### config.mk
export PLATFORM = asap7
export DESIGN_NAME = relu_backward_flat
export DESIGN_NICKNAME = d
export VERILOG_FILES = /design/src/rtl/relu_backward_if.sv /design/src/rtl/relu_backward.sv /design/src/flat_wrapper.sv
export SDC_FILE = /design/constraint.sdc
export NUM_CORES = 2
export LEC_CHECK = 0
export BUFFER_PORTS_ARGS = -buffer_cell BUFx2_ASAP7_75t_R
export CELL_PAD_IN_SITES_DETAIL_PLACEMENT = 1
export CELL_PAD_IN_SITES_GLOBAL_PLACEMENT = 1
export CORE_ASPECT_RATIO = 1.1
export CORE_MARGIN = 2
export CORE_UTILIZATION = 30
export CORNER = BC
export DETAILED_ROUTE_END_ITERATION = 8
export GPL_TIMING_DRIVEN = 0
export PLACE_DENSITY = 0.62
export SLEW_MARGIN = 20
export SYNTH_ARGS = -nofsm -noshare
export SYNTH_HDL_FRONTEND = slang
export SYNTH_SLANG_ARGS = --single-unit
export TNS_END_PERCENT = 1
### constraint.sdc
# times in ps, capacitances in fF
create_clock -name clk -period 411 [get_ports clk]
set_clock_uncertainty 20 [all_clocks]
set_input_delay 20.55 -clock clk [delete_from_list [all_inputs] [get_ports clk]]
set_output_delay 20.55 -clock clk [all_outputs]
set_load 2 [all_outputs]
### src/rtl/relu_backward_if.sv
// Sequencing and data bus of the relu_backward unit: run/running control,
// pass configuration, forward/gradient inputs and gated output.
interface relu_backward_if #(
   parameter int DATA_W = 32,
   parameter int ADDR_W = 10
);
   logic              running;
   logic              run;
   logic              mode;
   logic [ADDR_W:0]   length;
   logic [DATA_W-1:0] in0;
   logic [DATA_W-1:0] in1;
   logic [DATA_W-1:0] out0;
   logic              done;

   modport master (
      output running, run, mode, length, in0, in1,
      input  out0, done
   );

   modport slave (
      input  running, run, mode, length, in0, in1,
      output out0, done
   );
endinterface

### src/rtl/relu_backward.sv
// ReLU with derivative-mask capture (RECORD) and mask-gated gradient (REPLAY).
// Optional leaky slope on the non-positive path: define RELU_BACKWARD_LEAKY_EN.
module relu_backward #(
   parameter int DATA_W     = 32,
   parameter int DEPTH      = 1024,
   parameter int LEAK_SHIFT = 3
) (
   input  logic           clk,
   input  logic           rst,
   relu_backward_if.slave bus
);
   localparam int              ADDR_W  = $clog2(DEPTH);
   localparam logic [ADDR_W:0] DEPTH_L = (ADDR_W + 1)'(DEPTH);

   typedef enum logic [1:0] {
      IDLE   = 2'd0,
      ACTIVE = 2'd1,
      DONE   = 2'd2
   } state_t;

   if (LEAK_SHIFT < 0 || LEAK_SHIFT >= DATA_W) begin : g_bad_leak_shift
      $error("relu_backward: LEAK_SHIFT must lie in [0, DATA_W)");
   end

   state_t            state_q;
   logic [ADDR_W:0]   cnt_q;
   logic [ADDR_W:0]   len_q;
   logic              mode_q;
   logic              done_q;
   logic [DATA_W-1:0] out_q;
   logic [DEPTH-1:0]  mask_q;

   logic [ADDR_W:0]   len_d;
   logic [ADDR_W-1:0] idx;
   logic              pos_in0;
   logic              mask_bit;
   logic              last_sample;
   logic [DATA_W-1:0] rec_out;
   logic [DATA_W-1:0] rep_out;

   assign len_d       = (bus.length > DEPTH_L) ? DEPTH_L : bus.length;
   assign idx         = cnt_q[ADDR_W-1:0];
   // Zero and every negative value (including the most-negative) record 0.
   assign pos_in0     = ~bus.in0[DATA_W-1] & (|bus.in0);
   assign mask_bit    = mask_q[idx];
   assign last_sample = (cnt_q == len_q - 1'b1);

`ifdef RELU_BACKWARD_LEAKY_EN
   assign rec_out = pos_in0  ? bus.in0 : ($signed(bus.in0) >>> LEAK_SHIFT);
   assign rep_out = mask_bit ? bus.in1 : ($signed(bus.in1) >>> LEAK_SHIFT);
`else
   assign rec_out = pos_in0  ? bus.in0 : '0;
   assign rep_out = mask_bit ? bus.in1 : '0;
`endif

   always_ff @(posedge clk or negedge rst) begin
      if (!rst) begin
         state_q <= IDLE;
         cnt_q   <= '0;
         len_q   <= '0;
         mode_q  <= 1'b0;
         done_q  <= 1'b0;
         out_q   <= '0;
         mask_q  <= '0;
      end else if (bus.running) begin
         if (bus.run) begin
            // A run in any state (including ACTIVE) restarts the pass without processing a sample.
            mode_q  <= bus.mode;
            len_q   <= len_d;
            cnt_q   <= '0;
            done_q  <= (len_d == '0);
            state_q <= (len_d == '0) ? DONE : ACTIVE;
         end else if (state_q == ACTIVE) begin
            if (mode_q) begin
               out_q <= rep_out;
            end else begin
               out_q       <= rec_out;
               mask_q[idx] <= pos_in0;
            end
            cnt_q <= cnt_q + 1'b1;
            if (last_sample) begin
               state_q <= DONE;
               done_q  <= 1'b1;
            end
         end
      end
   end

   assign bus.out0 = out_q;
   assign bus.done = done_q;
endmodule

### src/flat_wrapper.sv
// flat-port wrapper written by rule: the top's interface ports become plain ports
module relu_backward_flat 
#(
   parameter int DATA_W     = 32,
   parameter int DEPTH      = 1024,
   parameter int LEAK_SHIFT = 3
)
  (clk, rst, bus_running, bus_run, bus_mode, bus_length, bus_in0, bus_in1, bus_out0, bus_done);
  relu_backward_if #(.DATA_W(DATA_W), .ADDR_W(($clog2(DEPTH)))) bus_i ();
  input  logic clk;
  input  logic rst;
  input wire logic [$bits(bus_i.running)-1:0] bus_running;
  input wire logic [$bits(bus_i.run)-1:0] bus_run;
  input wire logic [$bits(bus_i.mode)-1:0] bus_mode;
  input wire logic [$bits(bus_i.length)-1:0] bus_length;
  input wire logic [$bits(bus_i.in0)-1:0] bus_in0;
  input wire logic [$bits(bus_i.in1)-1:0] bus_in1;
  output wire logic [$bits(bus_i.out0)-1:0] bus_out0;
  output wire logic [$bits(bus_i.done)-1:0] bus_done;
  assign bus_i.running = bus_running;
  assign bus_i.run = bus_run;
  assign bus_i.mode = bus_mode;
  assign bus_i.length = bus_length;
  assign bus_i.in0 = bus_in0;
  assign bus_i.in1 = bus_in1;
  assign bus_out0 = bus_i.out0;
  assign bus_done = bus_i.done;
  relu_backward #(.DATA_W(DATA_W), .DEPTH(DEPTH), .LEAK_SHIFT(LEAK_SHIFT)) u_core (.clk(clk), .rst(rst), .bus(bus_i));
endmodule
==> impl.org <==
** Cells and area
- Area of the multi-input gates :: 457.0 sq um
- For this run, the share of the core covered by cells in the final layout is 0.3581.
- Fill cells :: 17,985
- Commonest non-fill, non-tap cells in the layout :: 1,334 x BUFx2, 1,081 x DFFASRHQNx1, 1,081 x TIEHIx1, 997 x OR3x1, 971 x NAND2x1
- Of the cells placed in the final design, the portion with a size suffix greater than 1 is 0.2699.
- The area growth from synthesis to layout is 18.43%.
- Final antenna diode count :: 0
- Leaving out fill and tap cells, the most frequent cell in the layout is BUFx2.
- The net count of the finished layout is 8,844.
- Storage element area :: 409.8 sq um

** Critical path
- Category of the critical setup timing path :: reg -> reg
- The worst register-to-register path has a depth of 13.
- In this run the number of cells on the critical path is 13.
- Launching element type of the critical path :: flop
- The number of buffers and inverters on the critical path is 4.
- Largest delay share family, worst path :: compound AO/OA/AOI/OAI gates
- Critical Path End Type :: flop
- End of the critical path :: u_core.bus.out0[3]$_DFFE_PN0P_
- Traced cell by cell, the critical path runs through BUFx6f > BUFx3 > AND4x2 > BUFx4f > AO222x2 > AO22x2 > OA31x2 > OR4x1 > AO22x1 > OR5x1 > OA211x2 > BUFx6f > AO221x1.
- In this run the critical register-to-register path is captured at u_core.bus.out0[3]$_DFFE_PN0P_.
- Worst reg2reg path startpoint :: u_core.cnt_q[0]$_DFFE_PN0P_
- The largest single stage delay on the critical path is 47 ps.
- Critical path fanouts, max :: 10
- Required arrival time at the worst endpoint :: 469 ps
- The critical path starts at u_core.cnt_q[0]$_DFFE_PN0P_.
- In this design, the critical path's most frequently occurring cell is BUFx6f.
- Minimum setup slack among reg-to-reg paths :: -71 ps
- The slowest stage of the critical path is the DFFASRHQNx1 cell.
- STA puts the critical path data arrival time at 540 ps.

** Clock tree
- The clock reaches the later pin of the worst-skew pair after 89 ps.
- After clock tree synthesis, the clock-pin slew on the worst setup and hold paths is 17 ps.
- Number of clock sinks :: 1,081
- The H-tree generated during clock tree synthesis spans 2 levels.
- Clock tree buffer depth :: 3
- TritonCTS built the clock tree.
- Counting the buffers created by CTS gives 61.
- Clock tree synthesis selected as its root buffer the cell BUFx16f.

** Pwr
- Highest ir drop seen on vdd :: 5.901 mV
- P_leak :: 712.4 nW
- Summed over all nets, the switching power comes to 0.002593 W.
- Of the total power, the clock network draws 0.450.
- Of the total power, the share spent switching nets is 0.2920.
- Internal portion of total power :: 0.006287 W
- The share of total power dissipated in combinational logic is 0.160.
- Pwr per Cell Area :: 8049 nW/um^2
- Relative contribution of sequential cells to total power :: 0.390

** Route
- The detailed router placed 90,786 vias in this run.
- For this block, the routed nets add up to 52,450 um of wire.
- Detailed-routed wire length on M4 :: 8235 um
- After detailed routing, the number of vias per cell comes to 9.594.
- Initial DRT Pass Iterations :: 6
- Count of nets left with antenna violations after detail routing :: 0
- The first routing iteration left 2,501 violations.
- Routed length per placed instance :: 5.542 um
- For this run, design rule violations remaining after detail routing come to 0.
- Wire segments on M3 add up to 24,380 um in the final route.
- After detailed routing, the wire length on M2 is 14,650 um.

** Synthesis
- The average instance in the mapped netlist occupies 0.1366 sq um.
- Compound-gate portion of the synthesized area :: 0.2228
- DFFASRHQNx1 takes more of the synthesized area than any other cell.
- Portion of the post-synthesis area used by sequential elements :: 0.4398
- In this run, synthesis produced a sequential element count of 1,081.
- In the synthesized netlist the async set-or-reset flop fraction comes to 1.000.
- Combinational family with the most area after synthesis :: simple AND/OR/NAND/NOR gates
- Simple-gate share of the synthesized area :: 0.2634
- Fraction of post-synthesis cell area in the top cell type by area :: 0.4398
- Netlist area before placement :: 931.7 sq um
- Ys flop type :: DFFASRHQNx1
- Distinct cells, synth :: 41
- Largest cells by area after synthesis :: DFFASRHQNx1 44%, OR3x1 9.4%, NAND2x1 9.3%
- Of the total synthesized cell area, the portion taken by full adders, half adders and majority gates is 0.
- Fraction of synthesized cell area in xor and xnor cells :: 0.002582
- Number of warning messages in the yosys log :: 1
- Synthesized instance count :: 6,820

** Floorplan
- Placeable core region :: 3081 sq um
- The floorplan step set the die width to 57.13 um.
- The initialized floorplan defines 215 standard-cell rows.
- Die outline area :: 3568 sq um
- Die Span Y :: 62.45 um
- Starting utilization of the core area :: 0.3024
- In this run the count of I/O pins placed on the die edge is 113.

** STA
- Based on the critical path, the design can be clocked at up to 2076 MHz.
- Post-route minimum period :: 481.7 ps
- Setup violations remaining at the end of the flow were counted as 563.
- Number of hold violations in the final report :: 0
- Worst-case setup margin in the final layout :: -70.74 ps
- For the pin with the worst max-slew slack, the measured transition is 285.5 ps.
- The final max-slew violation count came to 0.
- Setup repair after global routing missed its margin :: yes
- Relative slew slack :: 0.1079
- Of the available clock period, the critical path in the final layout requires 1.172.

** Flow run
- Max-cap violations in this run came to 0.

** Placed design
- Quantity of I/O buffers inserted on ports :: 112
- Prior to clock tree synthesis, the placed netlist has a worst setup slack of -112.8 ps.
- Detailed placement finished with a half-perimeter wire length of 34,000 um.
- Placer's final routability congestion estimate :: 0.6762

** GRT
- Via count of the first global-routing pass :: 74,518
- GRT overflow :: 0
- First-pass GRT wire length :: 65,930 um
- In the global route stage, overall resource usage came out at 0.1674.
- Entering global routing, the biggest net connects 97 pins.

** Run status
- The final reports fail on setup timing.
- The run finished, with violations left.

** Min path
- In this run the worst hold path is classified as in -> async.
[repair_timing]
item,in CTS,in global routing
hold buffers,651,0
cloned,1,2
hold endpoints to repair,264,0
pin swaps,7,13
setup buffers,10,10
endpoints found under the setup margin,812,435
[cell usage after synthesis, types with 15 or more instances]
library cell,n
AO221x1,97
INVx1,218
AOI21x1,196
NOR2x1,62
BUFx3,26
AO22x1,25
AND2x2,246
OR2x2,77
OR4x1,39
AOI22x1,15
OA33x2,18
OAI21x1,349
OA21x2,144
AND3x1,368
DFFASRHQNx1,1081
OA211x2,86
BUFx2,733
AO222x2,38
NAND2x1,989
AO21x1,913
OR3x1,999
[flip-flops by register name (all words and copies together), names as in the netlist]
| signal | cells |
|---|---|
| u_core.bus.done | 1 |
| u_core.state_q | 1 |
| u_core.len_q | 11 |
| u_core.bus.out0 | 32 |
| u_core.mode_q | 1 |
| u_core.mask_q | 1024 |
| u_core.cnt_q | 11 |
[worst min-delay path, delay by kind of cell]
| family | cells | cell delay [ps] |
|---|---|---|
| buf+inv | 9 | 118 |
[layout make-up]
cell class | count | share of cell area
Multi-Input combinational cell | 4751 | 0.4142
Sequential cell | 1081 | 0.3714
Buffer | 767 | 0.05768
Timing Repair Buffer | 801 | 0.05707
Tie cell | 1081 | 0.04285
Clock buffer | 94 | 0.02911
Tap cell | 647 | 0.01710
Inverter | 220 | 0.008761
Clock inverter | 21 | 0.001863
[per-stage QoR]
stage / TNS [ps] / cell area, sq um / total power (W) / cells / hold slack [ps]
finish: -6260 / 1103 / 0.008881 / 9463 / 12.09
global route: -2491 / 1103 / 0.008958 / 9463 / 12.46
CTS: -1191 / 1100 / 0.008720 / 9450 / 2.914
detailed placement: -15435 / 1011 / 0.004694 / 8673 / 15.40
global placement: -1241460 / 1006 / 0.005163 / 8659 / 15.33
floorplan: 0 / 978.9 / 0.004217 / 7900 / -16.35
[routing by layer]
layer,track usage,vias up,part of all wire
M2,0.3105,51996,0.28
M6,0.008477,83,0.0065
M1,-,26322,-
M4,0.08468,2128,0.16
M5,0.08991,190,0.088
M3,0.3313,10067,0.46
M7,0.006352,-,0.0047
[power by group through the flow]
| stage | logic (W) | registers, W | clock network [W] |
|---|---|---|---|
| floorplan | 0.000682 | 0.00353 | 0 |
| global placement | 0.00113 | 0.00403 | 0 |
| detailed placement | 0.00115 | 0.00354 | 0 |
| CTS | 0.00131 | 0.00346 | 0.00395 |
| global route | 0.00142 | 0.00347 | 0.00407 |
| finish | 0.00142 | 0.00347 | 0.00400 |
[worst min path at each step]
stage	start	to	slack [ps]	cells past startpoint
after floorplan	rst	u_core.bus.done$_DFFE_PN0P_	-16	0
after global placement	bus_in1[31]	u_core.bus.out0[31]$_DFFE_PN0P_	15	2
after detailed placement	bus_in1[31]	u_core.bus.out0[31]$_DFFE_PN0P_	15	2
after CTS	bus_length[8]	u_core.len_q[8]$_DFFE_PN0P_	3	10
after global routing	rst	u_core.mask_q[203]$_DFFE_PN0P_	12	9
final	rst	u_core.mask_q[203]$_DFFE_PN0P_	12	9
[kinds of logic after synthesis]
group | after synthesis
AO/OA/AOI/OAI | 1942
buffers and inverters | 987
flip-flops | 1081
XOR/XNOR | 15
other | 1
AND/OR/NAND/NOR | 2794
Note: power is estimated with default switching activity, not from simulation.
